==> config.mk <==
export PLATFORM = ihp-sg13g2
export DESIGN_NAME = inst_dec
export DESIGN_NICKNAME = d
export VERILOG_FILES = /design/src/rtl/inst_dec.sv
export SDC_FILE = /design/constraint.sdc
export NUM_CORES = 1
export LEC_CHECK = 0
export BUFFER_PORTS_ARGS = -buffer_cell sg13g2_buf_2
export CAP_MARGIN = 20
export CORE_ASPECT_RATIO = 1.1
export CORE_MARGIN = 20
export CORE_UTILIZATION = 35
export CTS_CLUSTER_SIZE = 5
export DETAILED_ROUTE_END_ITERATION = 6
export PLACE_DENSITY = 0.65
export SLEW_MARGIN = 20
export SYNTH_ARGS = -nofsm -noshare
export SYNTH_HDL_FRONTEND = slang
export SYNTH_SLANG_ARGS = --single-unit
==> constraint.sdc <==
create_clock -name clk -period 3.1 [get_ports clk]
set_clock_uncertainty 0.2 [all_clocks]
set_input_delay 0.155 -clock clk [delete_from_list [all_inputs] [get_ports clk]]
set_output_delay 0.155 -clock clk [all_outputs]
set_load 0.01 [all_outputs]
==> src/rtl/inst_dec.sv <==
// inst_dec: RV32I instruction field decoder with a valid/ready handshake.
// One registered stage: fields are decoded from the accepted word and held
// until the consumer takes them. Two saturating counters track accepted and
// illegal instructions.
// Optional feature macro: INST_DEC_SEXT_EN. When defined, imm32 carries the
// sign-extended byte offset for the decoded class. When undefined, imm32 is 0
// and no extension logic is built.
module inst_dec #(
  parameter int CNT_W = 16
) (
  input  logic             clk,
  input  logic             rst,
  input  logic             in_valid,
  output logic             in_ready,
  input  logic [31:0]      inst,
  output logic             out_valid,
  input  logic             out_ready,
  output logic [3:0]       inst_sel,
  output logic             illegal,
  output logic [4:0]       rs1,
  output logic [4:0]       rs2,
  output logic [4:0]       rd,
  output logic [2:0]       func3,
  output logic [11:0]      immi,
  output logic [11:0]      imms,
  output logic [11:0]      immb,
  output logic [19:0]      immu,
  output logic [19:0]      immuj,
  output logic [31:0]      imm32,
  output logic [CNT_W-1:0] dec_cnt,
  output logic [CNT_W-1:0] ill_cnt
);

  // Class codes as seen by the generator and the datapath.
  typedef enum logic [3:0] {
    CLS_ILL = 4'd0,
    CLS_R0  = 4'd1,
    CLS_R1  = 4'd2,
    CLS_I   = 4'd3,
    CLS_L   = 4'd4,
    CLS_S   = 4'd5,
    CLS_B   = 4'd6,
    CLS_U   = 4'd7,
    CLS_UJ  = 4'd8
  } cls_t;

  localparam logic [6:0] OP_R  = 7'b0110011;
  localparam logic [6:0] OP_I  = 7'b0010011;
  localparam logic [6:0] OP_L  = 7'b0000011;
  localparam logic [6:0] OP_S  = 7'b0100011;
  localparam logic [6:0] OP_B  = 7'b1100011;
  localparam logic [6:0] OP_U  = 7'b0110111;
  localparam logic [6:0] OP_UJ = 7'b1101111;

  localparam logic [6:0] F7_BASE = 7'b0000000;
  localparam logic [6:0] F7_ALT  = 7'b0100000;

  // Counter increment that sticks at all-ones instead of wrapping.
  function automatic logic [CNT_W-1:0] sat_inc(input logic [CNT_W-1:0] v);
    return (&v) ? v : v + 1'b1;
  endfunction

`ifdef INST_DEC_SEXT_EN
  function automatic logic signed [31:0] sext12(input logic [11:0] v);
    return {{20{v[11]}}, v};
  endfunction

  function automatic logic signed [31:0] sext13(input logic [12:0] v);
    return {{19{v[12]}}, v};
  endfunction

  function automatic logic signed [31:0] sext21(input logic [20:0] v);
    return {{11{v[20]}}, v};
  endfunction
`endif

  logic accept;
  logic xfer;

  // ---- stage p0: combinational decode of the presented word ----
  cls_t        sel_p0;
  logic        ill_p0;
  logic [4:0]  rs1_p0;
  logic [4:0]  rs2_p0;
  logic [4:0]  rd_p0;
  logic [2:0]  func3_p0;
  logic [11:0] immi_p0;
  logic [11:0] imms_p0;
  logic [11:0] immb_p0;
  logic [19:0] immu_p0;
  logic [19:0] immuj_p0;

  // Register and immediate fields are extracted raw for every class; the
  // consumer decides which ones matter by looking at inst_sel.
  assign rs1_p0   = inst[19:15];
  assign rs2_p0   = inst[24:20];
  assign rd_p0    = inst[11:7];
  assign func3_p0 = inst[14:12];
  assign immi_p0  = inst[31:20];
  assign imms_p0  = {inst[31:25], inst[11:7]};
  assign immb_p0  = {inst[31], inst[7], inst[30:25], inst[11:8]};
  assign immu_p0  = inst[31:12];
  assign immuj_p0 = {inst[31], inst[19:12], inst[20], inst[30:21]};

  // Opcode and func7 to class code; anything unrecognised is illegal.
  always_comb begin
    sel_p0 = CLS_ILL;
    unique case (inst[6:0])
      OP_R: begin
        if (inst[31:25] == F7_BASE)     sel_p0 = CLS_R0;
        else if (inst[31:25] == F7_ALT) sel_p0 = CLS_R1;
        else                            sel_p0 = CLS_ILL;
      end
      OP_I:    sel_p0 = CLS_I;
      OP_L:    sel_p0 = CLS_L;
      OP_S:    sel_p0 = CLS_S;
      OP_B:    sel_p0 = CLS_B;
      OP_U:    sel_p0 = CLS_U;
      OP_UJ:   sel_p0 = CLS_UJ;
      default: sel_p0 = CLS_ILL;
    endcase
  end

  assign ill_p0 = (sel_p0 == CLS_ILL);

`ifdef INST_DEC_SEXT_EN
  logic [31:0] imm32_p0;

  // Byte-offset immediate chosen by class; B and UJ store imm[n:1] so the
  // implicit zero LSB is restored before extension.
  always_comb begin
    imm32_p0 = '0;
    case (sel_p0)
      CLS_I, CLS_L: imm32_p0 = sext12(immi_p0);
      CLS_S:        imm32_p0 = sext12(imms_p0);
      CLS_B:        imm32_p0 = sext13({immb_p0, 1'b0});
      CLS_U:        imm32_p0 = {immu_p0, 12'h000};
      CLS_UJ:       imm32_p0 = sext21({immuj_p0, 1'b0});
      default:      imm32_p0 = '0;
    endcase
  end
`endif

  // The only input-to-output path: ready whenever the output slot is empty
  // or being drained this cycle.
  assign in_ready = !out_valid | out_ready;
  assign accept   = in_valid & in_ready;
  assign xfer     = out_valid & out_ready;

  // ---- stage p1: registered decode results ----
  logic        vld_p1;
  logic [3:0]  sel_p1;
  logic        ill_p1;
  logic [4:0]  rs1_p1;
  logic [4:0]  rs2_p1;
  logic [4:0]  rd_p1;
  logic [2:0]  func3_p1;
  logic [11:0] immi_p1;
  logic [11:0] imms_p1;
  logic [11:0] immb_p1;
  logic [19:0] immu_p1;
  logic [19:0] immuj_p1;

  // Load a new result on accept, otherwise drop valid once it is taken;
  // while stalled nothing changes.
  always_ff @(posedge clk) begin
    if (rst) begin
      vld_p1   <= 1'b0;
      sel_p1   <= CLS_ILL;
      ill_p1   <= 1'b0;
      rs1_p1   <= '0;
      rs2_p1   <= '0;
      rd_p1    <= '0;
      func3_p1 <= '0;
      immi_p1  <= '0;
      imms_p1  <= '0;
      immb_p1  <= '0;
      immu_p1  <= '0;
      immuj_p1 <= '0;
    end else if (accept) begin
      vld_p1   <= 1'b1;
      sel_p1   <= sel_p0;
      ill_p1   <= ill_p0;
      rs1_p1   <= rs1_p0;
      rs2_p1   <= rs2_p0;
      rd_p1    <= rd_p0;
      func3_p1 <= func3_p0;
      immi_p1  <= immi_p0;
      imms_p1  <= imms_p0;
      immb_p1  <= immb_p0;
      immu_p1  <= immu_p0;
      immuj_p1 <= immuj_p0;
    end else if (xfer) begin
      vld_p1   <= 1'b0;
    end
  end

`ifdef INST_DEC_SEXT_EN
  logic [31:0] imm32_p1;

  // Extended immediate follows the same load/hold rule as the other fields.
  always_ff @(posedge clk) begin
    if (rst)         imm32_p1 <= '0;
    else if (accept) imm32_p1 <= imm32_p0;
  end

  assign imm32 = imm32_p1;
`else
  assign imm32 = '0;
`endif

  logic [CNT_W-1:0] dec_cnt_p1;
  logic [CNT_W-1:0] ill_cnt_p1;

  // Count accepted words and accepted illegal words, saturating.
  always_ff @(posedge clk) begin
    if (rst) begin
      dec_cnt_p1 <= '0;
      ill_cnt_p1 <= '0;
    end else if (accept) begin
      dec_cnt_p1 <= sat_inc(dec_cnt_p1);
      if (ill_p0) ill_cnt_p1 <= sat_inc(ill_cnt_p1);
    end
  end

  assign out_valid = vld_p1;
  assign inst_sel  = sel_p1;
  assign illegal   = ill_p1;
  assign rs1       = rs1_p1;
  assign rs2       = rs2_p1;
  assign rd        = rd_p1;
  assign func3     = func3_p1;
  assign immi      = immi_p1;
  assign imms      = imms_p1;
  assign immb      = immb_p1;
  assign immu      = immu_p1;
  assign immuj     = immuj_p1;
  assign dec_cnt   = dec_cnt_p1;
  assign ill_cnt   = ill_cnt_p1;

endmodule

==> ihp-sg13g2_excerpts/config.mk <==
# Some lines of ihp-sg13g2/config.mk
# The design's config.mk overrides what is set with ?=.
export DONT_USE_CELLS += \
sg13g2_lgcp_1 \
sg13g2_sighold \
sg13g2_slgcp_1 \
sg13g2_dfrbp_2
export MIN_ROUTING_LAYER    ?= Metal2
export MAX_ROUTING_LAYER    ?= Metal5
==> ihp-sg13g2_excerpts/tech.lef <==
# Some lines of ihp-sg13g2/lef/sg13g2_tech.lef
LAYER Metal1
  TYPE ROUTING ;
  DIRECTION HORIZONTAL ;
  PITCH 0.42 ;
  WIDTH 0.16 ;
END Metal1
LAYER Metal2
  TYPE ROUTING ;
  DIRECTION VERTICAL ;
  PITCH 0.48 ;
  WIDTH 0.20 ;
END Metal2
LAYER Metal3
  TYPE ROUTING ;
  DIRECTION HORIZONTAL ;
  PITCH 0.42 ;
  WIDTH 0.20 ;
END Metal3
LAYER Metal4
  TYPE ROUTING ;
  DIRECTION VERTICAL ;
  PITCH 0.48 ;
  WIDTH 0.20 ;
END Metal4
LAYER Metal5
  TYPE ROUTING ;
  DIRECTION HORIZONTAL ;
  PITCH 0.42 ;
  WIDTH 0.20 ;
END Metal5
# Some lines of ihp-sg13g2/lef/sg13g2_stdcell.lef
SITE CoreSite
  CLASS CORE ;
  SIZE 0.48 BY 3.78 ;
END CoreSite
==> ihp-sg13g2_excerpts/setRC.tcl <==
# Some lines of ihp-sg13g2/setRC.tcl
# Resistance in kohm and capacitance in pF, per um of wire. Final timing uses extracted values instead.
set_layer_rc -layer Metal2 -resistance 2.53519E-03 -capacitance 1.69121E-04
set_layer_rc -layer Metal3 -resistance 1.54329E-03 -capacitance 1.82832E-04
set_layer_rc -layer Metal4 -resistance 6.31424E-04 -capacitance 1.66454E-04
set_layer_rc -layer Metal5 -resistance 6.84051E-04 -capacitance 8.57431E-05
set_wire_rc -signal -resistance 2.07259E-03 -capacitance 1.73072E-04
set_wire_rc -clock -resistance 2.48603E-03 -capacitance 1.44812E-04
==> ihp-sg13g2_excerpts/cells.lib <==
/* Parts of the Liberty data used for synthesis and timing (excerpt, values as in the source).
   Cells: for some kinds of gate, the type with the most total area after synthesis of run 1. It
   also covers part of the worst setup path after layout of run 1. Some of that path's arcs have
   their delay table, in full. Of an arc's conditions, only those that set its delay on the path are
   kept. The other tables are samples, cut to their first index points. Other cells, attributes and
   tables are omitted. */
/* ihp-sg13g2/lib/sg13g2_stdcell_typ_1p20V_25C.lib */
library (sg13g2_stdcell_typ_1p20V_25C) {
  delay_model : table_lookup;
  capacitive_load_unit (1,pf);
  leakage_power_unit : "1pW";
  time_unit : "1ns";
  voltage_unit : "1V";
  nom_temperature : 25;
  nom_voltage : 1.2;
  operating_conditions (sg13g2_stdcell_typ_1p20V_25C) {
    process : 1;
    temperature : 25;
    voltage : 1.2;
  }
  lu_table_template (TIMING_DELAY_7x7ds1) {
    variable_1 : input_net_transition;
    variable_2 : total_output_net_capacitance;
  }
  power_lut_template (passive_POWER_7x1ds1) {
    variable_1 : input_transition_time;
  }
  cell (sg13g2_a221oi_1) {
    area : 14.5152;
    pin (Y) {
      direction : "output";
      function : "!((A1*A2)+(B1*B2)+C1)";
      timing () {
        related_pin : "C1";
        timing_sense : negative_unate;
        timing_type : combinational;
        when : "(!A1 * !A2 * B1 * !B2)";
        cell_rise (TIMING_DELAY_7x7ds1) {
          index_1 ("0.0186, 0.0966, 0.174, 0.3294, 0.6408, 1.263, 2.5074");
          index_2 ("0.001, 0.0234, 0.039, 0.0648, 0.108, 0.18, 0.3");
          values ( \
            "0.0608354, 0.227885, 0.341697, 0.529318, 0.843513, 1.36626, 2.23792", \
            "0.0892334, 0.26018, 0.37449, 0.563122, 0.87719, 1.40026, 2.27207", \
            "0.109292, 0.292247, 0.406441, 0.594483, 0.909389, 1.43285, 2.30499", \
            "0.137198, 0.353747, 0.473468, 0.66322, 0.977477, 1.50082, 2.3732", \
            "0.175883, 0.451569, 0.591102, 0.796462, 1.11776, 1.64131, 2.51338", \
            "0.228116, 0.588272, 0.763505, 1.01112, 1.37087, 1.91693, 2.78838", \
            "0.29925, 0.771963, 1.00366, 1.3207, 1.76815, 2.39893, 3.33436" \
          );
        }
      }
    }
    pin (A1) {
      direction : "input";
      capacitance : 0.00296655;
      rise_capacitance : 0.00294125;
      fall_capacitance : 0.00299185;
    }
    pin (A2) {
      direction : "input";
      capacitance : 0.00300247;
      rise_capacitance : 0.00305076;
      fall_capacitance : 0.00295419;
    }
    pin (B1) {
      direction : "input";
      capacitance : 0.00292453;
      rise_capacitance : 0.00291621;
      fall_capacitance : 0.00293285;
    }
    pin (B2) {
      direction : "input";
      capacitance : 0.00302059;
      rise_capacitance : 0.00308525;
      fall_capacitance : 0.00295594;
    }
    pin (C1) {
      direction : "input";
      capacitance : 0.0028559;
      rise_capacitance : 0.00293337;
      fall_capacitance : 0.00277843;
    }
  }
  cell (sg13g2_buf_1) {
    area : 7.2576;
    cell_leakage_power : 110.317;
    pin (X) {
      direction : "output";
      function : "A";
    }
    pin (A) {
      direction : "input";
      capacitance : 0.00226339;
      rise_capacitance : 0.00229273;
      fall_capacitance : 0.00223405;
    }
  }
  cell (sg13g2_dfrbpq_1) {
    area : 48.9888;
    cell_leakage_power : 510.516;
    pin (Q) {
      direction : "output";
      function : "IQ";
    }
    pin (CLK) {
      direction : "input";
      capacitance : 0.00276968;
      rise_capacitance : 0.00296935;
      fall_capacitance : 0.00253673;
      internal_power () {
        rise_power (passive_POWER_7x1ds1) {
          index_1 ("0.0186, 0.0966, 0.174");
          values ( \
            "0.0110468, 0.0106605, 0.0106869" \
          );
        }
      }
    }
    pin (D) {
      direction : "input";
      capacitance : 0.00141962;
      rise_capacitance : 0.00140953;
      fall_capacitance : 0.00142972;
    }
    pin (RESET_B) {
      direction : "input";
      capacitance : 0.00508666;
      rise_capacitance : 0.00509659;
      fall_capacitance : 0.00507838;
    }
    ff (IQ,IQN) {
      clear : "RESET_B'";
      clocked_on : "CLK";
      next_state : "D";
    }
  }
  cell (sg13g2_nand2_1) {
    area : 7.2576;
    cell_leakage_power : 81.2456;
    pin (Y) {
      direction : "output";
      function : "!(A*B)";
    }
    pin (A) {
      direction : "input";
      capacitance : 0.00288593;
      rise_capacitance : 0.00292764;
      fall_capacitance : 0.00284422;
    }
    pin (B) {
      direction : "input";
      capacitance : 0.00297812;
      rise_capacitance : 0.00309603;
      fall_capacitance : 0.0028602;
    }
  }
  cell (sg13g2_nor3_1) {
    area : 9.072;
    pin (Y) {
      direction : "output";
      function : "!(A+B+C)";
      timing () {
        related_pin : "A";
        timing_sense : negative_unate;
        timing_type : combinational;
        cell_fall (TIMING_DELAY_7x7ds1) {
          index_1 ("0.0186, 0.0966, 0.174, 0.3294, 0.6408, 1.263, 2.5074");
          index_2 ("0.001, 0.0234, 0.039, 0.0648, 0.108, 0.18, 0.3");
          values ( \
            "0.0278029, 0.0786997, 0.112268, 0.167292, 0.258999, 0.411497, 0.665395", \
            "0.0590057, 0.125673, 0.161481, 0.217407, 0.309087, 0.461483, 0.715203", \
            "0.0774816, 0.161785, 0.203353, 0.263944, 0.358093, 0.510699, 0.764345", \
            "0.102843, 0.216692, 0.26917, 0.342482, 0.448096, 0.60715, 0.861856", \
            "0.136892, 0.296937, 0.368279, 0.46441, 0.595926, 0.780998, 1.05418", \
            "0.17963, 0.408639, 0.510187, 0.642554, 0.821055, 1.05737, 1.38524", \
            "0.229591, 0.550907, 0.699447, 0.892119, 1.14014, 1.46802, 1.89721" \
          );
        }
      }
    }
    pin (A) {
      direction : "input";
      capacitance : 0.00301098;
      rise_capacitance : 0.00297013;
      fall_capacitance : 0.00305182;
    }
    pin (B) {
      direction : "input";
      capacitance : 0.00302226;
      rise_capacitance : 0.00301265;
      fall_capacitance : 0.00303188;
    }
    pin (C) {
      direction : "input";
      capacitance : 0.00289876;
      rise_capacitance : 0.00297618;
      fall_capacitance : 0.00282134;
    }
  }
}
# Yosys cells after proc, flatten, opt, wreduce, memory -nomap -nowiden
# Index checks and enable logic that the tools add are counted.
dict set report op_classes {
  mux 5
  n_reduce_logical 8
  addsub 2
  bitwise 5
  n_eq_ne 8
}
# op count
set op_table {}
lappend op_table {{adder 16 x 1 -> 16 bit, second input constant} 2}
lappend op_table {{AND reduction 16 bit} 2}
lappend op_table {{== test 7 x 6 -> 1 bit, second input constant} 4}
lappend op_table {{one-hot mux 4 bit (7 select lines)} 1}
lappend op_table {{== test 7 bit, second input constant} 2}
lappend op_table {{== test 7 x 2 -> 1 bit, second input constant} 1}
lappend op_table {{== test 7 x 5 -> 1 bit, second input constant} 1}
lappend op_table {{zero test 7 bit} 1}
lappend op_table {{zero test 4 bit} 1}
lappend op_table {{2-to-1 mux 2 bit} 2}
lappend op_table {{AND reduction 3 bit} 1}
lappend op_table {{AND 1 bit} 2}
lappend op_table {{2-to-1 mux 1 bit} 2}
lappend op_table {{inverter 1 bit} 2}
lappend op_table {{AND reduction 2 bit} 1}
lappend op_table {{nonzero test 2 bit} 1}
lappend op_table {{zero test 1 bit} 1}
lappend op_table {{bitwise OR 1 bit} 1}
dict set report totals {
  wordCells 42
  ff_bits 132
  input_bits 36
}

# Longest topological paths before layout
# Gate-level depths: netlist of run 1.
dict set report depth {
  ltp_word 6
  depth_mapped 8
  ltp_nobuf 6
}

# Least setup slack after synthesis of run 1
# Ideal clock, no wire load.
dict set report synth_timing {
  kind {flip-flop to flip-flop}
  from {reg dec_cnt_p1[1], in the netlist dec_cnt[1]}
  to {reg dec_cnt_p1[11], in the netlist dec_cnt[11]}
  stages_incl_launch_ff 7
  path_buffers 0
  setup_slack_ns 1.674
  setup_ns 0.122
  t_arrival_ns 1.103
  synth_period_minus_slack_ns 1.426
  required_time_ns 2.778
  path_cell_list {dfrbpq_1 and4_1 nand4_1 nor3_2 nand4_1 xor2_1 nor2_1}
}
dict set report synth_between {
  elab_chain_len 3
}
# item line
set synth_lines {}
lappend synth_lines {{start, declared} 212} ;# logic [CNT_W-1:0] dec_cnt_p1;
lappend synth_lines {{start signal, assigned} 221} ;# dec_cnt_p1 <= sat_inc(dec_cnt_p1);
lappend synth_lines {{branches (longest 3 deep; another with adder 16 x 1 -> 16 bit)} -}
# Parallel ways; which one is timed is not known.
# A chain may end at the register's enable or synchronous reset.

# Worst setup path after layout of run 1
dict set report layout_timing {
  from {in inst[3]}
  to {reg ill_cnt_p1[6], in the netlist ill_cnt[6]}
}
dict set report layout_between {
  elab_chain_len 4
}
# item line
set layout_lines {}
lappend layout_lines {{start, declared} 15} ;# input logic [31:0] inst,
lappend layout_lines {{== test 7 bit (tied with other cells)} 108} ;# unique case (inst[6:0])
lappend layout_lines {{one-hot mux 4 bit (7 select lines) *} 108}
lappend layout_lines {{zero test 4 bit *} 124} ;# assign ill_p0 = (sel_p0 == CLS_ILL);
lappend layout_lines {{AND reduction 3 bit (no source line) *} -}
lappend layout_lines {{end signal, assigned} 222} ;# if (ill_p0) ill_cnt_p1 <= sat_inc(ill_cnt_p1);
lappend layout_lines {{end, declared} 213} ;# logic [CNT_W-1:0] ill_cnt_p1;
# Mark *: on every way between the ends. The rest lies on a longest branch, timed or not.

# Use of the excerpt's cells after synthesis of run 1
# cell_type count area_um2
set synth_cells_by_type {}
lappend synth_cells_by_type {dfrbpq_1 63 3086.3}
lappend synth_cells_by_type {buf_1 115 834.6}
lappend synth_cells_by_type {nand2_1 61 442.7}
lappend synth_cells_by_type {nor3_1 11 99.8}
lappend synth_cells_by_type {a221oi_1 3 43.5}
lappend synth_cells_by_type {{types not in the excerpt (30)} 194 1950.5}
lappend synth_cells_by_type {{all cells} 447 6457.4}

# Worst setup path after layout of run 1, arc by arc
# Loads are pin plus wire capacitance. Wire resistance can move a delay away from a plain table lookup.
dict set report layout_launch {
  kind {input port to flip-flop}
  input_arrival_ns 0.1550
}
# cell_type arc edge_in_out input_wire_delay_ns in_slew_ns output_load_pF cell_delay_ns t_out_ns
set layout_path_arcs {}
lappend layout_path_arcs {dlygate4sd3_1 {A -> X} {rise -> rise} 0.0001 0.0002 0.0065 0.3546 0.5097}
lappend layout_path_arcs {buf_2 {A -> X} {rise -> rise} 0.0001 0.0468 0.0116 0.0859 0.5957}
lappend layout_path_arcs {nand3b_1 {A_N -> Y} {rise -> rise} 0.0000 0.0353 0.0120 0.0938 0.6895}
lappend layout_path_arcs {dlygate4sd3_1 {A -> X} {rise -> rise} 0.0001 0.0674 0.0074 0.3925 1.0821}
lappend layout_path_arcs {nor3_1 {A -> Y} {rise -> fall} 0.0001 0.0498 0.0075 0.0568 1.1391}
lappend layout_path_arcs {a221oi_1 {C1 -> Y} {fall -> rise} 0.0000 0.0423 0.0153 0.1765 1.3156}
lappend layout_path_arcs {nand4_1 {A -> Y} {rise -> fall} 0.0002 0.2481 0.0117 0.2179 1.5337}
lappend layout_path_arcs {buf_1 {A -> X} {fall -> fall} 0.0002 0.1865 0.0300 0.1806 1.7144}
lappend layout_path_arcs {buf_1 {A -> X} {fall -> fall} 0.0004 0.1000 0.0277 0.1525 1.8673}
lappend layout_path_arcs {nor3_1 {A -> Y} {fall -> rise} 0.0004 0.0921 0.0082 0.1657 2.0334}
lappend layout_path_arcs {mux2_1 {S -> X} {rise -> fall} 0.0001 0.1391 0.0027 0.1887 2.2222}
dict set report layout_capture {
  t_arrival_ns 2.2222
  required_time_ns 3.1202
  setup_slack_ns 0.8980
}

==> impl_results.md, run 1 <==
* Placement Setup Slack at 1.25 ns
* Crit path capture: ill_cnt[6]
* Postcts setup bufs at 0
* Tap cells at 0
* Crit-path max FO at 8
* Setup violations, final at 0
* FF+latch count, synth at 63
* Failing checks: fanout limit
* Least-Margin Pin Slew at 0.260 ns
* Netlist cell types at 35
* Hold Vio Cnt, Final at 0
* Pin count of the biggest net entering global routing at 17
* Crit Path Class: primary input to register
* Fin cells at 662
* Dpl cells at 610
* Pwr dens at 221 nW/um^2
* Final WL at 16500 um
* CTS buffer count at 17
* Crit start category: primary input
* Gr ovfl total at 0
* Worst-path clk slew at 0.03 ns
* GP Congestion at 0.602
* Initial antenna violation count at 0
* Max-cap violations at 0
* Xor and xnor area share after synthesis at 3.15%
* Cells on worst reg2reg path at 8
* Status: finished with violations
* HPWL Detailed at 13100 um
* Worst Setup SP: inst[3]
* First drt pass iteration count at 4
* Worst path slowest cell: dlygate4sd3_1
* Drt drc at 0
* Crit share post-route at 71.0%
* F_max at 454 MHz
* Initial Util at 36.8%
* Share of cells above drive strength 1 at 29.0%
* P_leak at 596 nW
* Design area at 8870 um^2
* Routed vias/inst at 4.93
* Slowest stage delay, CP at 0.39 ns
* Cell breakdown of the critical path: dlygate4sd3_1, buf_2, nand3b_1, dlygate4sd3_1, nor3_1, a221oi_1, nand4_1, buf_1, buf_1, nor3_1, mux2_1
* Port-buffer cells at 168
* Max-fanout violation count at 1
* Clock root buffer: buf_4
* Max VDD drop at 5040 uV
* GR Util All Layers at 7.26%
* Die area at 30900 um^2
* Fin Setup TNS at 0 ns
* Rows at 36
* Clock Latency Late Sink at 0.33 ns
* Most frequent cells in the layout: buf_2, dfrbpq_1, tiehi
* Unrepaired setup endpoints after global routing: false
* Maximum clock path buffer count at 2
* Die Span Y at 182 um
* Ys flop type: dfrbpq_1
* Hold WC Path Type: primary input to register
* First-pass GRT wire length at 24600 um
* Commonest non-fill, non-tap cell in the layout: buf_2
* 1st-iter DRT viols at 136
* Fin crit period at 2.20 ns
* H-tree depth at 4
* R2r setup slk at 1.36 ns
* Hold path cells at 4
* Launch point of the worst reg-to-reg path: out_valid
* Post-synthesis simple-gate area fraction at 23.8%
* Post-synthesis compound-gate area fraction at 7.42%
* IO Pins at 201
* Post-Synthesis Cells at 447
* Arrival time at the worst endpoint at 2.22 ns
* CTS tree: done
* Final net count at 699
* Synth warn at 1
* Crit Reg-Reg Endpoint: ill_cnt[6]
* Main combinational cell family by area after synthesis: simple AND/OR/NAND/NOR gates
* Placed Area at 7910 um^2
* Sequential share of the synthesized area at 47.8%
* Via Count at 3262
* Avg Synthesized Cell Area at 14.4 um^2
* Post-Syn Area at 6460 um^2
* Diode count at 0
* Post-DR wirelength/cell at 25.0 um
* Setup slack after layout at 0.898 ns
* Mux share of post-synthesis cell area at 2.53%
* Vias in the first global route at 3419
* Core Box Area at 17600 um^2
* Worst slew margin at 89.6%
* Gates resized, CTS repair at 0
* Kind of end point of the critical path: register
* Slew Limit Fails at 0
* Critical Path RT at 3.12 ns
* Sink Count at 63
* DRT antenna net count at 0
* Die width at 170 um
* Area grow syn2layout at 37.3%
## through the flow
| stage | hold slack, ns | utilization (%) | total power, mW |
|---|---|---|---|
| after floorplan | 0.0583 | - | 1.26 |
| after global placement | 0.0871 | 45.0 | 1.32 |
| after detailed placement | 0.0968 | 45.0 | 1.33 |
| after CTS | 0.00843 | 50.5 | 1.97 |
| after global routing | 0.0398 | 50.5 | 2.03 |
| final | 0.0273 | 50.5 | 1.96 |
## worst max-delay path: cells and delay by family
kind / cells / cell delay [ns]
buffers and inverters: 5 / 1.16
AND/OR/NAND/NOR: 4 / 0.54
multiplexers: 1 / 0.19
AO/OA/AOI/OAI: 1 / 0.18
## worst min path at each step
stage / start / endpoint / slack, ns
2_1_floorplan: in_valid / out_valid / 0.06
3_3_place_gp: inst_sel[3] / inst_sel[3] / 0.09
3_5_place_dp: illegal / illegal / 0.1
4_1_cts: inst[1] / inst_sel[2] / 0.008
5_1_grt: inst[6] / inst_sel[3] / 0.04
6_report: inst[4] / inst_sel[3] / 0.03
## Yosys cell counts, types with 3 or more instances
library cell	instances	area, um^2
nand2b_1	6	54.4
nand3b_1	4	50.8
nor4_1	4	43.5
xor2_1	4	58.1
xnor2_1	10	145
dfrbpq_1	63	3090
nor2b_1	12	109
nand4_1	8	87.1
a21oi_1	38	345
or3_1	4	50.8
a221oi_1	3	43.5
nor3_1	11	99.8
and2_1	6	54.4
and4_1	4	58.1
o21ai_1	10	90.7
buf_1	115	835
or4_1	3	43.5
mux2_1	9	163
nand3_1	7	63.5
nor2_1	36	261
inv_1	14	76.2
nand2_1	61	443
## flip-flops by register name, indices dropped and copies added (netlist names), 2 cells and up
| signal | flops |
|---|---|
| ill_cnt | 16 |
| inst_sel | 4 |
| immu | 2 |
| dec_cnt | 16 |
| rs2 | 4 |
| immi | 8 |
| rd | 4 |
| func3 | 2 |
| rs1 | 4 |
## logic make-up after synthesis
group                  after synthesis
AO/OA/AOI/OAI                       51
buffers and inverters              133
other                                2
multiplexers                         9
flip-flops                          63
AND/OR/NAND/NOR                    175
XOR/XNOR                            14
## metal layers
layer / wire length [um] / track usage (%)
Metal5: 0 / 0
Metal3: 7560 / 11.5
Metal2: 8530 / 17.8
Metal4: 432 / 0.471
## cell type report
type,count,area [um^2]
Fill cell,1028,8710
Sequential cell,63,3090
Multi-Input combinational cell,249,2380
Timing Repair Buffer,223,2230
Tie cell,95,689
Clock buffer,17,392
Inverter,14,76.2
Clock inverter,1,5.44
## where the power goes
part / internal (mW) / total, mW / switching [mW]
clock: 0.389 / 0.616 / 0.226
sequential: 1.13 / 1.15 / 0.0171
combinational: 0.0900 / 0.197 / 0.107
total: 1.61 / 1.96 / 0.351
## repair_timing
action | CTS | global route
hold buffers | 34 | 0
endpoints found under the setup margin | 0 | 0
endpoints found under the hold margin | 37 | 0
(Power assumes the default switching activity.)
==> run 2, diff against run 1 <==
Clock period 3.1 ns to 2.2 ns, I/O delays scaled along.
==> run 2 against run 1 <==
Against the previous run:
- the run still ends with fanout limit unresolved
- via count grew 1.6%
- cell area grew 1.3%
- total power grew 42%
- largest power group unchanged
==> impl_results.md, run 2 (same netlist as run 1, synthesis figures left out) <==
* Status: finished with violations
* Failing checks: fanout limit
* Area grow syn2layout at 39.0%
* Port-buffer cells at 168
* Diode count at 0
* Filler Cells Inserted at 1032
* CP most frequent cell: dlygate4sd3_1
* Wl on Metal2 at 8670 um
* First-pass GRT wire length at 24600 um
* Commonest non-fill, non-tap cell in the layout: buf_2
* Crit-path max FO at 3
* Final WL at 16600 um
* Crit share post-route at 97.3%
* Gates resized, CTS repair at 0
* GR Util All Layers at 7.18%
* Worst Path Buf+Inv at 5
* 1st-iter DRT viols at 150
* Sink Count at 63
* Worst path slowest cell: dlygate4sd3_1
* IO Pins at 201
* Multi-input logic area at 2380 um^2
* Design area at 8980 um^2
* Slowest stage delay, CP at 0.42 ns
* GP Congestion at 0.608
* Fin crit period at 2.14 ns
* Routed vias/inst at 4.94
* Final net count at 707
* Pin count of the biggest net entering global routing at 17
* Unrepaired setup endpoints after global routing: false
* Critical Path RT at 2.21 ns
* H-tree depth at 4
* Worst slew margin at 88.9%
* Die Span Y at 182 um
* Fin Setup TNS at 0 ns
* F_max at 467 MHz
* Core Box Area at 17600 um^2
* Arrival time at the worst endpoint at 2.15 ns
* Worst Setup SP: inst[3]
* Fin cells at 670
* Post-DR wirelength/cell at 24.8 um
* Register area at 3090 um^2
* Clock root buffer: buf_4
* Drt drc at 0
* Launch point of the worst reg-to-reg path: out_valid
* P_leak at 588 nW
* First drt pass iteration count at 4
* Gr ovfl total at 0
* Top delay family on crit path: buffers and inverters
* Dpl cells at 612
* Min-delay src: inst[6]
* CTS tree: done
* Clock Latency Late Sink at 0.33 ns
* Initial Util at 36.8%
* Rows at 36
* Crit start category: primary input
* Setup violations, final at 0
* Hold WS at 0.0864 ns
* Max VDD drop at 4870 uV
* Least-Margin Pin Slew at 0.278 ns
* Share of cells above drive strength 1 at 29.0%
* Slew Limit Fails at 0
* Tap cells at 0
* Most frequent cells in the layout: buf_2, dfrbpq_1, tiehi
* Cell breakdown of the critical path: dlygate4sd3_1, buf_2, nand3b_1, dlygate4sd3_1, nor3_1, dlygate4sd3_1, nor2b_1, dlygate4sd3_1, nor2_1
* Via Count at 3313
* Die width at 170 um
* Die area at 30900 um^2
* Kind of end point of the critical path: register
* HPWL Detailed at 13000 um
* Max-fanout violation count at 1
* Pwr dens at 309 nW/um^2
* Hold Vio Cnt, Final at 0
* CTS buffer count at 17
* Metal4 wire length at 167 um
* Hold WC Path Type: primary input to register
* Max-cap violations at 0
* Crit Path Class: primary input to register
* Metal3 WL at 7750 um
* Placed Area at 7930 um^2
* Initial antenna violation count at 0
* Vias in the first global route at 3388
* Worst-path clk slew at 0.03 ns
* Maximum clock path buffer count at 2
* DRT antenna net count at 0
==> run 2: through the flow <==
| step | util, % | setup WS (ns) | total power, mW |
|---|---|---|---|
| after CTS | 51.0 | 0.0621 | 2.79 |
| final | 51.1 | 0.0598 | 2.78 |
| after global placement | 45.1 | 0.454 | 1.87 |
| after floorplan | - | 0.774 | 1.78 |
| after detailed placement | 45.1 | 0.394 | 1.87 |
| after global routing | 51.1 | 0.00389 | 2.88 |
==> run 2: routing by layer <==
metal	track usage (%)	up-vias	part of all wire, %
Metal1	-	1763	-
Metal2	17.8	1513	52
Metal3	11.6	37	47
Metal4	0	0	1.0
Metal5	0	-	0
==> run 2: worst min-delay path, stage by stage <==
cell      delay, ns
buf_2          0.08
inv_1          0.04
nor3_1         0.04
a221oi_1       0.15
o21ai_1        0.09
and2_1         0.07
==> run 2: path summary, 6_finish.rpt <==
path	to	slack, ns	cells past startpoint
hold reg to reg	inst_sel[3]	0.10	2
setup reg to reg	rs2[1]	0.44	7
hold / removal	inst_sel[1]	0.09	6
setup / recovery	inst_sel[0]	0.06	9
==> run 2: where the power goes <==
part           switching, mW  internal [mW]  total (mW)
Combinational          0.153          0.132       0.286
Clock                  0.325          0.548       0.873
Sequential            0.0235           1.59        1.62
Total                  0.502           2.27        2.78
==> run 2: final cells by class <==
type                       count  share of cell area, %
sequential                    63                   34.4
multi-input combinational    249                   26.6
timing repair buffer         231                   26.1
tie                           95                   7.68
clock buffer                  17                   4.37
inverter                      14                  0.849
clock inverter                 1                 0.0606
==> run 2: repair_timing <==
item / 4_1_cts / 5_1_grt
setup buffers: 0 / 1
setup endpoints to repair: 0 / 4
endpoints found under the hold margin: 39 / 0
hold buffers: 39 / 0
==> run 3, diff against run 2 <==
Settings changed: CORE_MARGIN 20 to default.
Clock period 2.2 ns to 2.45 ns, I/O delays scaled along.
==> run 3 against run 2 <==
Against the previous run:
- the flow still finishes with violations (fanout limit)
- worst setup slack gained 0.56 ns
- via count is 6.5% lower
- final cell count is 1.8% lower
- non-clock buffer count fell by 12
- total power grew 9.4%
- register-to-register slack improved by 0.32 ns
- cell area up 1.9%
- count of clock-buffer cells in the layout stayed put
- die area shrank 5.6%
- clock power grew 53%
- core utilization is 0.43 points lower
- critical endpoint is now ill_cnt[3]
- largest cell class unchanged
- highest routed layer unchanged
==> impl_results.md, run 3 (same netlist as run 1, synthesis figures left out) <==
* Rows at 37
* Logic gate share of total power at 8.1%
* Sink Count at 63
* Status: finished with violations
* Worst-path clk slew at 0.03 ns
* Core Box Area at 18100 um^2
* Via Count at 3099
* Share of cells above drive strength 1 at 29.3%
* H-tree depth at 4
* Cell breakdown of the critical path: dlygate4sd3_1, buf_2, or4_1, nor4_1, a221oi_1, nand4_1, buf_1, nor4_1, mux2_1
* Slew Limit Fails at 0
* Diode count at 0
* Drt drc at 0
* Setup slack after layout at 0.623 ns
* Vias in the first global route at 3218
* Worst slew margin at 87.4%
* Max VDD drop at 5230 uV
* Least-Margin Pin Slew at 0.315 ns
* Placement Setup Slack at 0.686 ns
* Share of power burned in registers at 47.9%
* IO Pins at 201
* Die width at 165 um
* First drt pass iteration count at 4
* Max-fanout violation count at 1
* Clock Latency Late Sink at 0.29 ns
* Metal4 wire length at 26 um
* Commonest non-fill, non-tap cell in the layout: buf_2
* Critical Path RT at 2.42 ns
* First-pass GRT wire length at 22500 um
* CTS tree: done
* Die area at 29200 um^2
* Final net count at 695
* GP Congestion at 0.512
* Hold Buf Count CTS at 29
* Fin Setup TNS at 0 ns
* Design area at 9150 um^2
* Slowest stage delay, CP at 0.35 ns
* Setup violations, final at 0
* Placed Area at 7920 um^2
* P_leak at 620 nW
* Crit-path max FO at 6
* Hold Vio Cnt, Final at 0
* Switching Fraction at 17.1%
* Clock root buffer: buf_8
* Highest metal used: Metal4
* Sw Pwr at 0.518 mW
* Fin crit period at 1.83 ns
* Final core utilization at 50.7%
* Pwr dens at 332 nW/um^2
* Internal power at 2.52 mW
* Crit start category: primary input
* Worst path slowest cell: dlygate4sd3_1
* DRT antenna net count at 0
* Die Span Y at 177 um
* CP most frequent cell: nor4_1
* Gr ovfl total at 0
* Crit Path Class: primary input to register
* Top delay family on crit path: simple AND/OR/NAND/NOR gates
* Kind of end point of the critical path: register
* GR Util All Layers at 6.92%
* HPWL Detailed at 12400 um
* Worst Path Buf+Inv at 3
* Final WL at 15500 um
* Tap cells at 0
* 1st-iter DRT viols at 107
* Postcts setup bufs at 0
* Crit share post-route at 74.6%
* Routed vias/inst at 4.71
* Initial Util at 35.8%
* Arrival time at the worst endpoint at 1.80 ns
* Unrepaired setup endpoints after global routing: false
* Area grow syn2layout at 41.7%
* F_max at 547 MHz
* Max-cap violations at 0
* Port-buffer cells at 168
* Initial antenna violation count at 0
* Failing checks: fanout limit
* CTS buffer count at 17
* Power share of the clock group at 44.1%
* Hold WC Path Type: primary input to register
* Pin count of the biggest net entering global routing at 17
* Most frequent cells in the layout: buf_2, dfrbpq_1, tiehi
* Maximum clock path buffer count at 2
* Gates resized, CTS repair at 0
* Metal3 WL at 7230 um
* Post-DR wirelength/cell at 23.5 um
* Wl on Metal2 at 8230 um
## run 3: worst paths after layout
| check | start | to | slack (ns) | cells past startpoint |
|---|---|---|---|---|
| min | inst[3] | inst_sel[2] | 0.009 | 6 |
| max | inst[31] | ill_cnt[3] | 0.62 | 9 |
| max reg2reg | out_valid | ill_cnt[3] | 0.76 | 7 |
| min reg2reg | inst_sel[3] | inst_sel[3] | 0.10 | 2 |
## run 3: layout make-up
| type | count | area [um^2] |
|---|---|---|
| sequential | 63 | 3090 |
| tie | 95 | 689 |
| inverter | 14 | 76.2 |
| timing repair buffer | 219 | 2160 |
| multi-input combinational | 249 | 2380 |
| clock buffer | 17 | 749 |
| clock inverter | 1 | 5.44 |
| fill | 1039 | 8910 |
## run 3: metal layers
metal | vias to the layer above | GRT usage (%)
Metal1 | 1749 | -
Metal2 | 1345 | 16.9
Metal3 | 5 | 11.3
Metal4 | 0 | 0
Metal5 | - | 0
## run 3: stage by stage
| step | std cells | total power, mW | hold WS (ns) |
|---|---|---|---|
| 3_5_place_dp | 611 | 1.68 | 0.0968 |
| 2_1_floorplan | 540 | 1.60 | 0.0258 |
| 6_report | 658 | 3.04 | 0.00948 |
| 3_3_place_gp | 611 | 1.67 | 0.0895 |
| 4_1_cts | 658 | 3.06 | 0.000466 |
| 5_1_grt | 658 | 3.14 | 0.0358 |
## run 3: power groups by stage
stage / clock (mW) / combinational, mW / sequential [mW]
2_1_floorplan: 0 / 0.131 / 1.47
3_3_place_gp: 0 / 0.211 / 1.46
3_5_place_dp: 0 / 0.213 / 1.46
4_1_cts: 1.37 / 0.242 / 1.45
5_1_grt: 1.41 / 0.268 / 1.46
6_report: 1.34 / 0.245 / 1.45
## run 3: worst reg2reg max path, stage by stage, from the launching register on
cell      delay, ns
dfrbpq_1       0.17
nand2b_1       0.09
nand2_2        0.13
a21oi_1        0.15
nand4_1        0.25
buf_1          0.18
nor4_1         0.20
mux2_1         0.20
